--- config.mk ---
export PLATFORM = ihp-sg13g2
export DESIGN_NAME = piso_serializer
export DESIGN_NICKNAME = d
export VERILOG_FILES = /design/src/rtl/piso_serializer.sv
export SDC_FILE = /design/constraint.sdc
export NUM_CORES = 1
export LEC_CHECK = 0
export BUFFER_PORTS_ARGS = -buffer_cell sg13g2_buf_2
export CORE_AREA = 18 18 81 84
export DETAILED_ROUTE_END_ITERATION = 16
export DIE_AREA = 0 0 99 102
export GPL_ROUTABILITY_DRIVEN = 1
export GPL_TIMING_DRIVEN = 0
export MAX_ROUTING_LAYER = Metal4
export PLACE_DENSITY_LB_ADDON = 0.05
export SKIP_CTS_REPAIR_TIMING = 1
export SKIP_LAST_GASP = 1
export SLEW_MARGIN = 25
export SYNTH_ARGS = -nofsm -noshare
export SYNTH_HDL_FRONTEND = slang
export SYNTH_SLANG_ARGS = --single-unit
--- constraint.sdc ---
create_clock -name clk -period 0.95 [get_ports clk]
set_input_delay 0.095 -clock clk [delete_from_list [all_inputs] [get_ports clk]]
set_output_delay 0.095 -clock clk [all_outputs]
set_load 0.05 [all_outputs]
--- src/rtl/piso_serializer.sv ---
// =============================================================================
// Module      : piso_serializer
// Description : Parallel-in / serial-out stage feeding the serial sequence
//               detectors. Accepts WIDTH-bit words on a valid/ready handshake
//               and shifts them out MSB-first, one bit per clock, with an
//               optional forced idle gap between words and an optional even
//               parity bit appended after the data bits.
// Revision    : 1.0 - initial release
// -----------------------------------------------------------------------------
// Parameters
//   WIDTH       word width, >= 2
//   GAP_CYCLES  idle cycles forced between words (0..255); 0 enables
//               back-to-back words with no bubble
// Ports
//   clk        in   1      rising-edge clock
//   rst        in   1      asynchronous, active-low reset
//   in_data    in   WIDTH  parallel word, sampled on handshake
//   in_valid   in   1      upstream word available
//   in_ready   out  1      block can accept (handshake = in_valid & in_ready)
//   ser_bit    out  1      serial data, MSB first (registered)
//   ser_valid  out  1      ser_bit carries a payload bit (registered)
//   word_done  out  1      1-cycle pulse on the last serial bit of a word
//   busy       out  1      serializer is not idle
// Configuration macro
//   SER_PARITY_EN  when defined, each word is followed by one even-parity
//                  bit (WIDTH+1 serial bits per word). Undefined by default.
// =============================================================================
`default_nettype none

module piso_serializer #(
    parameter int WIDTH      = 8,
    parameter int GAP_CYCLES = 0
) (
    input  logic             clk,
    input  logic             rst,
    input  logic [WIDTH-1:0] in_data,
    input  logic             in_valid,
    output logic             in_ready,
    output logic             ser_bit,
    output logic             ser_valid,
    output logic             word_done,
    output logic             busy
);

    // -------------------------------------------------------------------------
    // Constants
    // -------------------------------------------------------------------------
    localparam int              CNT_W       = $clog2(WIDTH + 1);
    localparam logic [CNT_W-1:0] CNT_LAST   = CNT_W'(WIDTH - 1);
    localparam logic [CNT_W-1:0] CNT_PENULT = CNT_W'(WIDTH - 2);
    localparam logic [CNT_W-1:0] CNT_ONE    = CNT_W'(1);
    localparam bit              HAS_GAP     = (GAP_CYCLES > 0);
    localparam logic [7:0]      GAP_LAST    = HAS_GAP ? 8'(GAP_CYCLES - 1) : 8'd0;

    localparam logic [1:0] ST_IDLE  = 2'd0;
    localparam logic [1:0] ST_SHIFT = 2'd1;
    localparam logic [1:0] ST_PAR   = 2'd2;
    localparam logic [1:0] ST_GAP   = 2'd3;

    // -------------------------------------------------------------------------
    // State
    // -------------------------------------------------------------------------
    logic [1:0]       state_q,     state_d;
    logic [WIDTH-1:0] shift_q,     shift_d;
    logic [CNT_W-1:0] cnt_q,       cnt_d;
    logic [7:0]       gap_q,       gap_d;
    logic             ser_bit_q,   ser_bit_d;
    logic             ser_valid_q, ser_valid_d;
    logic             word_done_q, word_done_d;
`ifdef SER_PARITY_EN
    logic             parity_q,    parity_d;
`endif

    logic last_cycle;
    logic can_accept;
    logic handshake;

    // -------------------------------------------------------------------------
    // Handshake
    // The last output cycle of a word is the final data bit, or the parity
    // bit when parity is enabled. With no forced gap the block accepts the
    // next word during that cycle so the bitstream stays contiguous.
    // -------------------------------------------------------------------------
`ifdef SER_PARITY_EN
    assign last_cycle = (state_q == ST_PAR);
`else
    assign last_cycle = (state_q == ST_SHIFT) && (cnt_q == CNT_LAST);
`endif

    assign can_accept = (state_q == ST_IDLE) || (!HAS_GAP && last_cycle);

    // Gated by rst so upstream sees no readiness while reset is asserted.
    assign in_ready  = rst & can_accept;
    assign handshake = in_valid & in_ready;

    // -------------------------------------------------------------------------
    // Next-state logic
    // Output flops are loaded with the value that must appear in the cycle
    // after the edge, so ser_bit/ser_valid/word_done are clean registers.
    // -------------------------------------------------------------------------
    always_comb begin
        state_d     = state_q;
        shift_d     = shift_q;
        cnt_d       = cnt_q;
        gap_d       = gap_q;
        ser_bit_d   = 1'b0;
        ser_valid_d = 1'b0;
        word_done_d = 1'b0;
`ifdef SER_PARITY_EN
        parity_d    = parity_q;
`endif

        case (state_q)
            ST_IDLE: begin
                // Loading is handled by the common handshake branch below.
            end

            ST_SHIFT: begin
                if (cnt_q != CNT_LAST) begin
                    // Present the next data bit; the current MSB has been sent.
                    cnt_d       = cnt_q + CNT_ONE;
                    shift_d     = {shift_q[WIDTH-2:0], 1'b0};
                    ser_bit_d   = shift_q[WIDTH-2];
                    ser_valid_d = 1'b1;
`ifdef SER_PARITY_EN
                    word_done_d = 1'b0;
`else
                    word_done_d = (cnt_q == CNT_PENULT);
`endif
                end else begin
`ifdef SER_PARITY_EN
                    // Data bits exhausted: follow with the parity bit.
                    state_d     = ST_PAR;
                    shift_d     = '0;
                    ser_bit_d   = parity_q;
                    ser_valid_d = 1'b1;
                    word_done_d = 1'b1;
`else
                    state_d = HAS_GAP ? ST_GAP : ST_IDLE;
                    shift_d = '0;
                    cnt_d   = '0;
                    gap_d   = 8'd0;
`endif
                end
            end

`ifdef SER_PARITY_EN
            ST_PAR: begin
                state_d = HAS_GAP ? ST_GAP : ST_IDLE;
                cnt_d   = '0;
                gap_d   = 8'd0;
            end
`endif

            ST_GAP: begin
                // Gap counter runs 0..GAP_CYCLES-1 and wraps back to zero.
                if (gap_q == GAP_LAST) begin
                    gap_d   = 8'd0;
                    state_d = ST_IDLE;
                end else begin
                    gap_d = gap_q + 8'd1;
                end
            end

            default: begin
                state_d = ST_IDLE;
                shift_d = '0;
                cnt_d   = '0;
                gap_d   = 8'd0;
            end
        endcase

        // A handshake (in IDLE, or in the last output cycle when no gap is
        // configured) overrides the end-of-word transition and starts the new
        // word immediately, presenting its MSB in the next cycle.
        if (handshake) begin
            state_d     = ST_SHIFT;
            shift_d     = in_data;
            cnt_d       = '0;
            gap_d       = 8'd0;
            ser_bit_d   = in_data[WIDTH-1];
            ser_valid_d = 1'b1;
            word_done_d = 1'b0;
`ifdef SER_PARITY_EN
            parity_d    = ^in_data;
`endif
        end
    end

    // -------------------------------------------------------------------------
    // Registers
    // -------------------------------------------------------------------------
    always_ff @(posedge clk or negedge rst) begin
        if (!rst) begin
            state_q     <= ST_IDLE;
            shift_q     <= '0;
            cnt_q       <= '0;
            gap_q       <= 8'd0;
            ser_bit_q   <= 1'b0;
            ser_valid_q <= 1'b0;
            word_done_q <= 1'b0;
`ifdef SER_PARITY_EN
            parity_q    <= 1'b0;
`endif
        end else begin
            state_q     <= state_d;
            shift_q     <= shift_d;
            cnt_q       <= cnt_d;
            gap_q       <= gap_d;
            ser_bit_q   <= ser_bit_d;
            ser_valid_q <= ser_valid_d;
            word_done_q <= word_done_d;
`ifdef SER_PARITY_EN
            parity_q    <= parity_d;
`endif
        end
    end

    // -------------------------------------------------------------------------
    // Outputs
    // -------------------------------------------------------------------------
    assign ser_bit   = ser_bit_q;
    assign ser_valid = ser_valid_q;
    assign word_done = word_done_q;
    assign busy      = (state_q != ST_IDLE);

endmodule

`default_nettype wire

--- ihp-sg13g2_excerpts/config.mk ---
# From ihp-sg13g2/config.mk (excerpt)
# The design's config.mk overrides what is set with ?=.
export DONT_USE_CELLS += \
sg13g2_lgcp_1 \
sg13g2_sighold \
sg13g2_slgcp_1 \
sg13g2_dfrbp_2
export IO_PLACER_V ?= Metal2
export IO_PLACER_H ?= Metal3
export CORE_MARGIN ?= 17.5
export PLACE_DENSITY ?= 0.65
export MIN_ROUTING_LAYER    ?= Metal2
export MAX_ROUTING_LAYER    ?= Metal5
--- ihp-sg13g2_excerpts/tech.lef ---
# From ihp-sg13g2/lef/sg13g2_tech.lef (excerpt)
LAYER Metal2
  TYPE ROUTING ;
  DIRECTION VERTICAL ;
  PITCH 0.48 ;
  WIDTH 0.20 ;
END Metal2
LAYER Metal3
  TYPE ROUTING ;
  DIRECTION HORIZONTAL ;
  PITCH 0.42 ;
  WIDTH 0.20 ;
END Metal3
LAYER Metal4
  TYPE ROUTING ;
  DIRECTION VERTICAL ;
  PITCH 0.48 ;
  WIDTH 0.20 ;
END Metal4
LAYER Metal5
  TYPE ROUTING ;
  DIRECTION HORIZONTAL ;
  PITCH 0.42 ;
  WIDTH 0.20 ;
END Metal5
# From ihp-sg13g2/lef/sg13g2_stdcell.lef (excerpt)
SITE CoreSite
  CLASS CORE ;
  SIZE 0.48 BY 3.78 ;
END CoreSite
--- ihp-sg13g2_excerpts/setRC.tcl ---
# From ihp-sg13g2/setRC.tcl (excerpt)
# kohm/um and pF/um, for estimates until the routed wires are extracted.
set_layer_rc -layer Metal2 -resistance 2.53519E-03 -capacitance 1.69121E-04
set_layer_rc -layer Metal3 -resistance 1.54329E-03 -capacitance 1.82832E-04
set_layer_rc -layer Metal4 -resistance 6.31424E-04 -capacitance 1.66454E-04
set_layer_rc -layer Metal5 -resistance 6.84051E-04 -capacitance 8.57431E-05
set_wire_rc -signal -resistance 2.07259E-03 -capacitance 1.73072E-04
set_wire_rc -clock -resistance 2.48603E-03 -capacitance 1.44812E-04
--- ihp-sg13g2_excerpts/cells.lib ---
/* Excerpt of the cell library that the flow read, with its values unchanged. It holds, for a
   selection of cell families, the type with the most instances after synthesis (run 1). It also
   covers part of the worst setup path after layout (run 1). Some of that path's arcs have their
   delay table, with only the index points near the path's slews and loads. Everything else is left
   out. */
/* ihp-sg13g2/lib/sg13g2_stdcell_typ_1p20V_25C.lib */
library (sg13g2_stdcell_typ_1p20V_25C) {
  delay_model : table_lookup;
  capacitive_load_unit (1,pf);
  leakage_power_unit : "1pW";
  time_unit : "1ns";
  voltage_unit : "1V";
  input_threshold_pct_fall : 50;
  input_threshold_pct_rise : 50;
  nom_temperature : 25;
  nom_voltage : 1.2;
  output_threshold_pct_fall : 50;
  output_threshold_pct_rise : 50;
  slew_lower_threshold_pct_fall : 20;
  slew_lower_threshold_pct_rise : 20;
  slew_upper_threshold_pct_fall : 80;
  slew_upper_threshold_pct_rise : 80;
  operating_conditions (sg13g2_stdcell_typ_1p20V_25C) {
    process : 1;
    temperature : 25;
    voltage : 1.2;
  }
  lu_table_template (TIMING_DELAY_7x7ds1) {
    variable_1 : input_net_transition;
    variable_2 : total_output_net_capacitance;
  }
  cell (sg13g2_a21o_1) {
    area : 12.7008;
    cell_leakage_power : 158.296;
    pin (X) {
      direction : "output";
      function : "((A1*A2)+B1)";
    }
    pin (A1) {
      direction : "input";
      capacitance : 0.00271758;
      rise_capacitance : 0.00270998;
      fall_capacitance : 0.00272519;
    }
    pin (A2) {
      direction : "input";
      capacitance : 0.00280734;
      rise_capacitance : 0.00285139;
      fall_capacitance : 0.00276328;
    }
    pin (B1) {
      direction : "input";
      capacitance : 0.00263163;
      rise_capacitance : 0.00269596;
      fall_capacitance : 0.00256731;
    }
  }
  cell (sg13g2_and2_1) {
    area : 9.072;
    pin (X) {
      direction : "output";
      function : "(A*B)";
      timing () {
        related_pin : "B";
        timing_sense : positive_unate;
        timing_type : combinational;
        cell_rise (TIMING_DELAY_7x7ds1) {
          index_1 ("0.0186, 0.0966");
          index_2 ("0.001, 0.0234");
          values ( \
            "0.0708644, 0.139707", \
            "0.101782, 0.171414" \
          );
        }
      }
    }
    pin (A) {
      direction : "input";
      capacitance : 0.00254256;
      rise_capacitance : 0.00254437;
      fall_capacitance : 0.00254074;
    }
    pin (B) {
      direction : "input";
      capacitance : 0.00253612;
      rise_capacitance : 0.0025895;
      fall_capacitance : 0.00248274;
    }
  }
  cell (sg13g2_buf_8) {
    area : 23.5872;
    pin (X) {
      direction : "output";
      function : "A";
      timing () {
        related_pin : "A";
        timing_sense : positive_unate;
        timing_type : combinational;
        cell_rise (TIMING_DELAY_7x7ds1) {
          index_1 ("0.0186, 0.0966");
          index_2 ("0.001, 0.1872");
          values ( \
            "0.0558704, 0.128711", \
            "0.0936785, 0.167695" \
          );
        }
      }
    }
    pin (A) {
      direction : "input";
      capacitance : 0.00856578;
      rise_capacitance : 0.00870885;
      fall_capacitance : 0.00842272;
    }
  }
  cell (sg13g2_dfrbpq_1) {
    area : 48.9888;
    cell_leakage_power : 510.516;
    pin (Q) {
      direction : "output";
      function : "IQ";
    }
    pin (CLK) {
      direction : "input";
      capacitance : 0.00276968;
      rise_capacitance : 0.00296935;
      fall_capacitance : 0.00253673;
    }
    pin (D) {
      direction : "input";
      capacitance : 0.00141962;
      rise_capacitance : 0.00140953;
      fall_capacitance : 0.00142972;
    }
    pin (RESET_B) {
      direction : "input";
      capacitance : 0.00508666;
      rise_capacitance : 0.00509659;
      fall_capacitance : 0.00507838;
    }
    ff (IQ,IQN) {
      clear : "RESET_B'";
      clocked_on : "CLK";
      next_state : "D";
    }
  }
  cell (sg13g2_dfrbpq_2) {
    area : 50.8032;
    pin (Q) {
      direction : "output";
      function : "IQ";
      timing () {
        related_pin : "CLK";
        timing_sense : non_unate;
        timing_type : rising_edge;
        cell_fall (TIMING_DELAY_7x7ds1) {
          index_1 ("0.0186, 0.0966");
          index_2 ("0.001, 0.0468");
          values ( \
            "0.166796, 0.229169", \
            "0.204373, 0.266674" \
          );
        }
      }
    }
    pin (CLK) {
      direction : "input";
      capacitance : 0.00277906;
      rise_capacitance : 0.00297907;
      fall_capacitance : 0.00254571;
    }
    pin (D) {
      direction : "input";
      capacitance : 0.00142328;
      rise_capacitance : 0.00141333;
      fall_capacitance : 0.00143324;
    }
    pin (RESET_B) {
      direction : "input";
      capacitance : 0.00513072;
      rise_capacitance : 0.00514108;
      fall_capacitance : 0.00512209;
    }
    ff (IQ,IQN) {
      clear : "RESET_B'";
      clocked_on : "CLK";
      next_state : "D";
    }
  }
  cell (sg13g2_inv_1) {
    area : 5.4432;
    cell_leakage_power : 63.0032;
    pin (Y) {
      direction : "output";
      function : "!(A)";
    }
    pin (A) {
      direction : "input";
      capacitance : 0.00286745;
      rise_capacitance : 0.0029192;
      fall_capacitance : 0.00281571;
    }
  }
  cell (sg13g2_nand2_1) {
    area : 7.2576;
    cell_leakage_power : 81.2456;
    pin (Y) {
      direction : "output";
      function : "!(A*B)";
    }
    pin (A) {
      direction : "input";
      capacitance : 0.00288593;
      rise_capacitance : 0.00292764;
      fall_capacitance : 0.00284422;
    }
    pin (B) {
      direction : "input";
      capacitance : 0.00297812;
      rise_capacitance : 0.00309603;
      fall_capacitance : 0.0028602;
    }
  }
  cell (sg13g2_o21ai_1) {
    area : 9.072;
    cell_leakage_power : 126.64;
    pin (Y) {
      direction : "output";
      function : "!((A1+A2)*B1)";
      timing () {
        related_pin : "A1";
        timing_sense : negative_unate;
        timing_type : combinational;
        cell_rise (TIMING_DELAY_7x7ds1) {
          index_1 ("0.0186, 0.0966");
          index_2 ("0.001, 0.0234, 0.039");
          values ( \
            "0.0668415, 0.223627, 0.330984", \
            "0.0953483, 0.256032, 0.363672" \
          );
        }
      }
    }
    pin (A1) {
      direction : "input";
      capacitance : 0.00337155;
      rise_capacitance : 0.00346418;
      fall_capacitance : 0.00327892;
    }
    pin (A2) {
      direction : "input";
      capacitance : 0.0033406;
      rise_capacitance : 0.00352754;
      fall_capacitance : 0.00315366;
    }
    pin (B1) {
      direction : "input";
      capacitance : 0.00320963;
      rise_capacitance : 0.00329962;
      fall_capacitance : 0.00311964;
    }
  }
}
# ---- Use of the excerpt's cells after synthesis (run 1)
# lib_cell count total_area_um2
set synth_cell_usage {}
lappend synth_cell_usage {dfrbpq_1 15 734.8}
lappend synth_cell_usage {nand2_1 13 94.3}
lappend synth_cell_usage {o21ai_1 12 108.9}
lappend synth_cell_usage {inv_1 8 43.5}
lappend synth_cell_usage {a21o_1 6 76.2}
lappend synth_cell_usage {and2_1 1 9.1}
lappend synth_cell_usage {{types not in the excerpt (9)} 14 145.2}
lappend synth_cell_usage {total 69 1212.0}

# ---- Slew, load and delay along the final worst setup path (run 1)
# Extracted parasitics: loads include the wires, and delays are computed at the effective capacitance, not at the whole load.
dict set report layout_path_start {
  kind {flip-flop to output port}
  launch_clock_arrival_ns 0.1786
}
# lib_cell arc edge_in_out wire_delay_in_ns in_slew_ns fanout load_pF cell_delay_ns
set layout_arcs {}
lappend layout_arcs {dfrbpq_2 {CLK to Q} {rise to fall} 0.0000 0.0481 3 0.0096 0.1927}
lappend layout_arcs {nand2b_1 {A_N to Y} {fall to fall} 0.0001 0.0286 1 0.0045 0.0816}
lappend layout_arcs {o21ai_1 {A1 to Y} {fall to rise} 0.0000 0.0422 4 0.0167 0.1862}
lappend layout_arcs {buf_2 {A to X} {rise to rise} 0.0002 0.1934 3 0.0171 0.1478}
lappend layout_arcs {buf_8 {A to X} {rise to rise} 0.0002 0.0507 4 0.0130 0.0761}
lappend layout_arcs {and2_1 {B to X} {rise to rise} 0.0000 0.0215 1 0.0091 0.0970}
lappend layout_arcs {buf_8 {A to X} {rise to rise} 0.0000 0.0530 1 0.0518 0.0923}
dict set report layout_capture {
  arrival_time_ns 1.0536
  required_time_ns 0.8550
  path_slack_ns -0.1986
}

==> metrics, run 1 <==
final non-filler cell area=1540 µm²; Slew headroom=87.9%; root buf cell=buf_2; pins over their fanout limit=0; RSZ-0062 raised after global routing=yes; sequential share of the synthesized area=60.6%; Hold Crit Class=input pin to flip-flop; depth of the worst register-to-register path=7; synthesized cell area=1210 µm²; Final Worst Setup Slack=-0.199 ns; hold path cells=3; Yosys top cell by area=dfrbpq_1; fmax=871 MHz; syn_area_per_cell=17.6 µm²; die span in y=102 µm; Synth Warn #=1; maximum vdd drop=0.0149 V; Hold Path Origin=in_data[0]; Metal2 WL=1180 µm; outcome=complete, but fails checks; Mapped Nets=80; port bufs=15; cells along the critical path=nand2b_1 > o21ai_1 > buf_2 > buf_8 > and2_1 > buf_8; area share of the largest cell type after synthesis=60.6%; first-pass GRT wire length=3360 µm; Congestion Overflow GR=0; final hold vios=0; required time of the critical path=0.85 ns; max incr delay on CP=0.19 ns; share of cells above drive strength 1=26.0%; #FFs+latches synth=15; reg-to-reg endpoint=ser_bit$_DFF_PN0_; Initial DRT Pass Iterations=4; core footprint=4010 µm²; Final Slew Violations=0; CP arrival=1.05 ns; nets=116; wire length per cell=21.8 µm; cell repeated most along the worst path=buf_8; WL final=2270 µm; clk buf depth=2; critical path startpoint category=flip-flop; CP startpoint=cnt_q[3]$_DFFE_PN0P_; Die Area=10100 µm²; Post-route DRC=0; min cycle time layout=1.15 ns; CTS HTree Levels=2; Final period util=121%; Static Leak=0.156 µW; Yosys cell types=15; GP Congestion=0.578; Endpoint, Worst Hold=shift_q[0]$_DFFE_PN0P_; worst clock skew=0.00617 ns; Syn-to-layout area delta=26.9%; vias per cell=5.45; Pwr Density=1480 nW/µm²; Setup WS pre-CTS=-0.251 ns; Initial Util=30.2%; final core utilization=38.4%; clock sinks=15; initial antenna violation count=0; crit end category=output port; DRT iter0 DRCs=18; worst-path fanout max=4; Num CTS Buffers=5; via count=567; R2R setup slack=-0.15 ns; Routed Antenna Nets=0; die width=99 µm; top cells by area, synth=dfrbpq_1, o21ai_1, nand2_1, a21o_1, inv_1; FP Rows=17; CTS clk-pin slew, worst paths=0.05 ns; failing checks=negative setup slack; wire length on Metal4=34 µm; Final Setup Violations=10; vias in the first global route=553; DP Area=1380 µm²; pin count of the biggest net entering global routing=9; Tap Cells=0; I/O Pins=16; DP Wirelength=1570 µm; gr usage total=4.55%; diodes inserted=0; Clk Latency, worst-skew pair=0.18 ns; critical path class=flip-flop to output port; worst r2r src=cnt_q[3]$_DFFE_PN0P_; Metal3 routed WL=1050 µm; max_cap viols=0; Least-Margin Pin Slew=0.304 ns; slowest stage cell, crit path=dfrbpq_2; TritonCTS clock tree=built; cells after synthesis=69
[report_power, final]
group          switching [µW]  internal [µW]
logic                     436            353
clock network             143            107
registers                76.6           1170
total                     656           1630
[metrics by stage]
| stage | TNS (ns) | power [µW] | hold slack (ns) | cells |
|---|---|---|---|---|
| 4_1_cts | -1.95 | 2130 | 0.0806 | 94 |
| 2_1_floorplan | 0 | 1690 | 0.192 | 69 |
| 5_1_grt | -1.40 | 2420 | 0.0730 | 104 |
| 6_report | -0.722 | 2280 | 0.0883 | 104 |
| 3_5_place_dp | -1.74 | 1880 | 0.271 | 88 |
| 3_3_place_gp | -1.09 | 1860 | 0.273 | 84 |
[cell families (layout without fill, tap and decap cells)]
group                     after synthesis  in the layout  synth area share, %
buffers and inverters                   9             44                 4.34
AOI/OAI and AO/OA                      19             19                 16.0
and+or+nand+nor                        25             25                 17.8
DFF                                    15             15                 60.6
xor gates and xnor gates                1              1                 1.20
[state kept, by name, indices dropped and copies added (netlist names)]
signal,flops
state_q,1
ser_bit,1
shift_q,7
word_done,1
ser_valid,1
cnt_q,4
[routing by layer]
| metal | up-vias | global-route usage [%] | part of all wire (%) |
|---|---|---|---|
| Metal1 | 315 | - | - |
| Metal2 | 246 | 7.71 | 52 |
| Metal3 | 6 | 5.65 | 46 |
| Metal4 | 0 | 0 | 1.5 |
| Metal5 | - | - | 0 |
[worst max-delay path by stage]
stage                                        end  slack, ns  depth (start not counted)
after floorplan                         in_ready       0.01                          4
after global placement    shift_q[2]$_DFFE_PN0P_      -0.13                          4
after detailed placement                in_ready      -0.25                          6
after CTS                               in_ready      -0.47                          6
after global routing                    in_ready      -0.28                          6
final                                   in_ready      -0.20                          6
[worst max-delay path: cells and delay by family, from the launching register on]
family	cells	cell delay, ns
DFF	1	0.19
and+or+nand+nor	2	0.18
buffers and inverters	3	0.32
AOI/OAI and AO/OA	1	0.19
[synth_stat cells, drive strengths merged]
library cell	n
nand4	2
a21oi	1
inv	8
nand3	4
nand2b	2
and2	1
nor4	1
o21ai	12
and3	1
nor2b	1
nand2	13
xnor2	1
buf	1
a21o	6
dfrbpq	15
[area by class of cell]
cell class	instances	area (µm²)
fill	276	2470
sequential	15	742
multi-input combinational	45	425
timing repair buffer	29	269
clock buffer	5	45.4
inverter	8	43.5
buffer	1	9.07
clock inverter	1	5.44
[cells in the final DEF, fill, tap and decap left out]
master    count
a21o_1        6
a21oi_1       1
and2_1        1
and3_1        1
buf_1        13
buf_2        20
buf_8         2
dfrbpq_1     11
dfrbpq_2      4
inv_1         9
nand2_1      13
nand2b_1      2
nand3_1       4
nand4_1       2
nor2b_2       1
nor4_1        1
o21ai_1      12
xnor2_1       1
No activity file was read; power rests on OpenSTA's default activity.
==> inputs of run 2 (changes only) <==
==> constraint.sdc (replaced) <==
create_clock -name clk -period 0.95 [get_ports clk]
set_input_delay 0 -clock clk [delete_from_list [all_inputs] [get_ports clk]]
set_output_delay 0 -clock clk [all_outputs]
set_load 0.05 [all_outputs]
==> run 2 against run 1 <==
The run still ends with negative setup slack unresolved. Non-clock buffer count grew 10. Final cell count grew 9.6%. Sequential cell count is the same. First-iteration DRC count shrank 5.6%. Setup slack gained 0.099 ns. Maximum frequency grew 9.4%. Critical path depth is the same. Power grew 2.4%. Global-route usage is the same. Core utilization grew 3.4 points. Largest cell class unchanged. Critical endpoint unchanged.
==> metrics, run 2 (synthesis gave the netlist of run 1 again) <==
FP Rows=17 (unchanged); max reg flops=7 (unchanged); depth of the worst register-to-register path=7 (unchanged); Initial DRT Pass Iterations=4 (unchanged); die width=99 µm (unchanged); vias per cell=5.29 (-3.0%); port bufs=15 (unchanged); min cycle time layout=1.05 ns (-0.0988 ns); Die Area=10100 µm² (unchanged); Metal3 GRT Util=5.65% (unchanged); Final period util=111% (-10 points); cell repeated most along the worst path=buf_8; vias in the first global route=553 (unchanged); Congestion Overflow GR=0 (unchanged); worst setup path end=in_ready; CTS HTree Levels=2 (unchanged); most frequent cells in the layout=buf_2, buf_1, nand2_1; Initial Util=30.2% (unchanged); worst r2r src=cnt_q[3]$_DFFE_PN0P_; leading registers by flop count=shift_q (7), cnt_q (4); GRT Metal4 Usage=0% (unchanged); worst-path fanout max=5 (+1); worst clock skew=0.00589 ns (-0.000280 ns); core footprint=4010 µm² (unchanged); Fin Setup TNS=-0.471 ns (+0.251 ns); Clk Latency, worst-skew pair=0.18 ns (about the same); first-pass GRT wire length=3360 µm (unchanged); wire length per cell=20.7 µm (-5.1%); TritonCTS clock tree=built; required time of the critical path=0.95 ns (+0.10 ns); Tap Cells=0 (unchanged); CTS clk-pin slew, worst paths=0.05 ns (about the same); Least-Margin Pin Slew=0.302 ns (-0.00118 ns); I/O Pins=16 (unchanged); Final Slew Violations=0 (unchanged); Num CTS Buffers=5 (unchanged); Reg area=742 µm² (unchanged); final hold vios=0 (unchanged); cells along the critical path=nand2b_1 > o21ai_1 > buf_2 > buf_8 > and2_1 > buf_8; Hold Crit Class=input pin to flip-flop; delay-heaviest family, CP=buffers and inverters; max incr delay on CP=0.19 ns (about the same); GP Congestion=0.578 (unchanged); outcome=complete, but fails checks; root buf cell=buf_2; max_cap viols=0 (unchanged); failing checks=negative setup slack; critical path depth=6 (unchanged); CP startpoint=cnt_q[3]$_DFFE_PN0P_; placed insts=88 (unchanged); initial antenna violation count=0 (unchanged); R2R setup slack=-0.1 ns (+0.05 ns); critical path startpoint category=flip-flop; commonest non-fill, non-tap cell in the layout=buf_2; gr usage total=4.55% (unchanged); Final Setup Violations=9 (-1); Post-route DRC=0 (unchanged); area of the multi-input gates=425 µm² (unchanged); Worst Path Buf+Inv=3 (unchanged); Setup WS pre-CTS=-0.237 ns (+0.0149 ns); DRT iter0 DRCs=17 (-1); Pwr Density=1400 nW/µm² (-6.0%); nets=126 (+8.6%); fill count=267 (-3.3%); Layout Cells excl Fill=114 (+9.6%); WL final=2360 µm (+4.0%); Final Worst Setup Slack=-0.0998 ns (+0.0988 ns); Syn-to-layout area delta=38.3%; share of cells above drive strength 1=24.6% (-1.4 points); crit end category=output port; GR peak layer=Metal2; fmax=953 MHz (+9.4%); maximum vdd drop=0.0139 V (-6.7%); grt Metal2 use=7.71% (unchanged); via count=603 (+6.3%); critical path class=flip-flop to output port; Reg with most FFs=shift_q; RSZ-0062 raised after global routing=yes; Routed Antenna Nets=0 (unchanged); clock sinks=15 (unchanged); pin count of the biggest net entering global routing=9 (unchanged); DP Wirelength=1570 µm (unchanged); clk buf depth=2 (unchanged); Static Leak=0.151 µW (-3.3%); slowest stage cell, crit path=dfrbpq_2; reg-to-reg endpoint=ser_bit$_DFF_PN0_; diodes inserted=0 (unchanged); die span in y=102 µm (unchanged); pins over their fanout limit=0 (unchanged); CP arrival=1.05 ns (about the same); Slew headroom=87.9% (about the same)
run 2: cell type report:
cell class	count	area share [%]
buffer	1	0.541
clock buffer	5	2.71
clock inverter	1	0.325
inverter	8	2.60
multi-input combinational	45	25.3
sequential	15	44.3
timing repair buffer	39	24.2
run 2: worst reg2reg max path: stages (launching register included):
cell,delay (ns)
dfrbpq_2,0.19
nand2b_1,0.08
o21ai_1,0.18
buf_2,0.15
buf_8,0.08
buf_2,0.08
nand4_1,0.11
o21ai_1,0.06
run 2: how the worst min path moves through the flow:
stage	startpoint	end	slack (ns)	depth (start not counted)
after floorplan	rst	cnt_q[0]$_DFFE_PN0P_	0.1	0
after global placement	in_data[0]	shift_q[0]$_DFFE_PN0P_	0.18	3
after detailed placement	in_data[0]	shift_q[0]$_DFFE_PN0P_	0.18	3
after CTS	in_data[0]	shift_q[0]$_DFFE_PN0P_	-0.01	3
after global routing	in_data[6]	shift_q[6]$_DFFE_PN0P_	0.001	2
final	in_valid	ser_bit$_DFF_PN0_	0.01	3
run 2: report_power, final:
part | total (µW) | switching (µW) | internal [µW]
clock network | 252 | 144 | 107
registers | 1240 | 76.8 | 1170
logic | 844 | 446 | 398
run 2: routing by layer:
metal   up-vias  wire length, µm  part of all wire, %
Metal2      266             1270                   54
Metal5        -                0                    0
Metal4        0                2                0.085
Metal3        2             1090                   46
Metal1      335                -                    -
run 2: per-stage QoR:
step	util [%]	area [µm²]	total power (µW)	hold WS, ns
after floorplan	-	1210	1690	0.0970
after global placement	33.6	1350	1860	0.180
after detailed placement	34.3	1380	1880	0.183
after CTS	35.6	1430	2130	-0.0144
after global routing	41.8	1680	2480	0.00143
final	41.8	1680	2340	0.0148
==> inputs of run 3 (changes only) <==
--- a/config.mk
+++ b/config.mk
@@ -13,6 +13,8 @@
 export GPL_TIMING_DRIVEN = 0
 export MAX_ROUTING_LAYER = Metal4
 export PLACE_DENSITY_LB_ADDON = 0.05
+export RECOVER_POWER = 100
+export REMOVE_ABC_BUFFERS = 1
 export SKIP_CTS_REPAIR_TIMING = 1
 export SKIP_LAST_GASP = 1
 export SLEW_MARGIN = 25
==> run 3 against run 2 <==
The flow still finishes with violations (negative setup slack). Power shrank 0.66%. Via count fell by 1.5%. Clock skew increased by 0.0045 ns. First-iteration DRC count up 35%. Final cell count did not move. Combinational power decreased by 2%. Global-route usage increased by 0.26 points. Final area rose by 1.1%. Critical path type is now flip-flop to flip-flop. Largest cell class unchanged. Highest routed layer unchanged.
==> metrics, run 3 (synthesis gave the netlist of run 1 again) <==
clk buf depth=2 (unchanged); Clk Latency, worst-skew pair=0.18 ns (about the same); CTS clk-pin slew, worst paths=0.05 ns (about the same); most frequent cells in the layout=buf_2, buf_1, nand2_1, o21ai_1, dfrbpq_1; Least-Margin Pin Slew=0.258 ns (-0.0446 ns); final non-filler cell area=1690 µm² (+1.1%); core footprint=4010 µm² (unchanged); Metal2 WL=1220 µm (-4.4%); gr usage total=4.81% (+0.26 points); critical path startpoint category=flip-flop; TritonCTS clock tree=built; worst r2r src=cnt_q[3]$_DFFE_PN0P_; root buf cell=buf_2; slowest stage cell, crit path=dfrbpq_2; FP Rows=17 (unchanged); min cycle time layout=1.01 ns (-0.0388 ns); Slew headroom=89.7% (+1.8 points); CP arrival=1.07 ns (+0.02 ns); Final Setup Violations=7 (-2); first-pass GRT wire length=3530 µm (+4.9%); Fin Setup TNS=-0.309 ns (+0.162 ns); Final Slew Violations=0 (unchanged); Static Leak=0.154 µW (+1.6%); R2R setup slack=-0.06 ns (+0.04 ns); pins over their fanout limit=0 (unchanged); Setup WS pre-CTS=-0.338 ns (-0.101 ns); nets=126 (unchanged); Metal3 routed WL=1070 µm (-1.7%); max reg flops=7 (unchanged); required time of the critical path=1.01 ns (+0.06 ns); Reg with most FFs=shift_q; CP startpoint=cnt_q[3]$_DFFE_PN0P_; pin count of the biggest net entering global routing=9 (unchanged); Pwr Density=1370 nW/µm² (-1.7%); depth of the worst register-to-register path=6 (-1); Final period util=106% (-4.1 points); final hold vios=0 (unchanged); RSZ-0062 raised after global routing=yes; Initial Util=30.2% (unchanged); Syn-to-layout area delta=39.8%; DRT iter0 DRCs=23 (+6); worst clock skew=0.0103 ns (+0.00445 ns); vias per cell=5.21 (-1.5%); wire length on Metal4=45 µm (+2200%); reg-to-reg endpoint=shift_q[6]$_DFFE_PN0P_; max incr delay on CP=0.19 ns (about the same); crit end category=flip-flop; Hold Path Origin=in_valid; worst setup path end=shift_q[6]$_DFFE_PN0P_; leading registers by flop count=shift_q (7), cnt_q (4); port bufs=15 (unchanged); Tap Cells=0 (unchanged); vias in the first global route=591 (+6.9%); Die Area=10100 µm² (unchanged); fmax=989 MHz (+3.8%); Initial DRT Pass Iterations=4 (unchanged); Worst Path Buf+Inv=2 (-1); outcome=complete, but fails checks; critical path depth=6 (unchanged); DP Wirelength=1570 µm (+0.18%); commonest non-fill, non-tap cell in the layout=buf_2; die width=99 µm (unchanged); I/O Pins=16 (unchanged); Num CTS Buffers=5 (unchanged); initial antenna violation count=0 (unchanged); via count=594 (-1.5%); GP Congestion=0.561 (-2.9%); die span in y=102 µm (unchanged); failing checks=negative setup slack; wire length per cell=20.5 µm (-1.3%); critical path class=flip-flop to flip-flop; Post-route DRC=0 (unchanged); maximum vdd drop=0.0123 V (-12%); worst-path fanout max=7 (+2); clock sinks=15 (unchanged); WL final=2330 µm (-1.3%); Congestion Overflow GR=0 (unchanged); Hold Crit Class=input pin to flip-flop; Routed Antenna Nets=0 (unchanged); DP Area=1380 µm² (-0.13%); max_cap viols=0 (unchanged); Final Worst Setup Slack=-0.0610 ns (+0.0388 ns); share of cells above drive strength 1=26.3% (+1.8 points); delay-heaviest family, CP=simple AND/OR/NAND/NOR gates; diodes inserted=0 (unchanged); cells along the critical path=nand2b_1 > o21ai_1 > buf_2 > buf_8 > nor2b_2 > a21o_1; CTS HTree Levels=2 (unchanged)
run 3: cell count changes in the layout (fill, tap and decap cells not counted):
cell,delta
buf_1,-1
a21oi_1,-1
nand2_1,-1
dlygate4sd3_1,+1
nand2_2,+1
a21oi_2,+1
run 3: report_power, final:
part	internal [µW]	total, µW	switching, µW
clock	107	252	145
sequential	1170	1250	79.6
combinational	386	825	440
run 3: routing by layer:
| layer | global-route usage (%) | part of all wire [%] | vias up |
|---|---|---|---|
| Metal3 | 5.87 | 46 | 10 |
| Metal1 | - | - | 334 |
| Metal5 | - | 0 | - |
| Metal2 | 8.27 | 52 | 250 |
| Metal4 | 0 | 1.9 | 0 |
run 3: worst min-delay path by stage:
stage	to	cells past startpoint
floorplan	cnt_q[0]$_DFFE_PN0P_	0
global placement	ser_bit$_DFF_PN0_	3
detailed placement	ser_bit$_DFF_PN0_	3
CTS	shift_q[0]$_DFFE_PN0P_	3
global route	ser_bit$_DFF_PN0_	3
finish	ser_bit$_DFF_PN0_	3
run 3: stage by stage:
| step | utilization, % | cells | total power (µW) | hold WS [ns] |
|---|---|---|---|---|
| floorplan | - | 68 | 1670 | 0.0970 |
| global placement | 33.4 | 83 | 1840 | 0.177 |
| detailed placement | 34.3 | 88 | 1870 | 0.182 |
| CTS | 35.6 | 94 | 2130 | -0.0148 |
| global route | 42.3 | 114 | 2480 | 0.0245 |
| finish | 42.3 | 114 | 2320 | 0.0266 |
run 3: cell type report:
cell class              count  area [µm²]
multi-input cells          45         434
fillers                   249        2320
clock buffers               5        45.4
repair buffers             40         425
inverters                   8        43.5
clock inverters             1        5.44
flip-flops and latches     15         742
run 3: worst min-delay path, stage by stage:
cell and delay, ns:
buf_2 0.08, nand4_1 0.05, o21ai_1 0.04
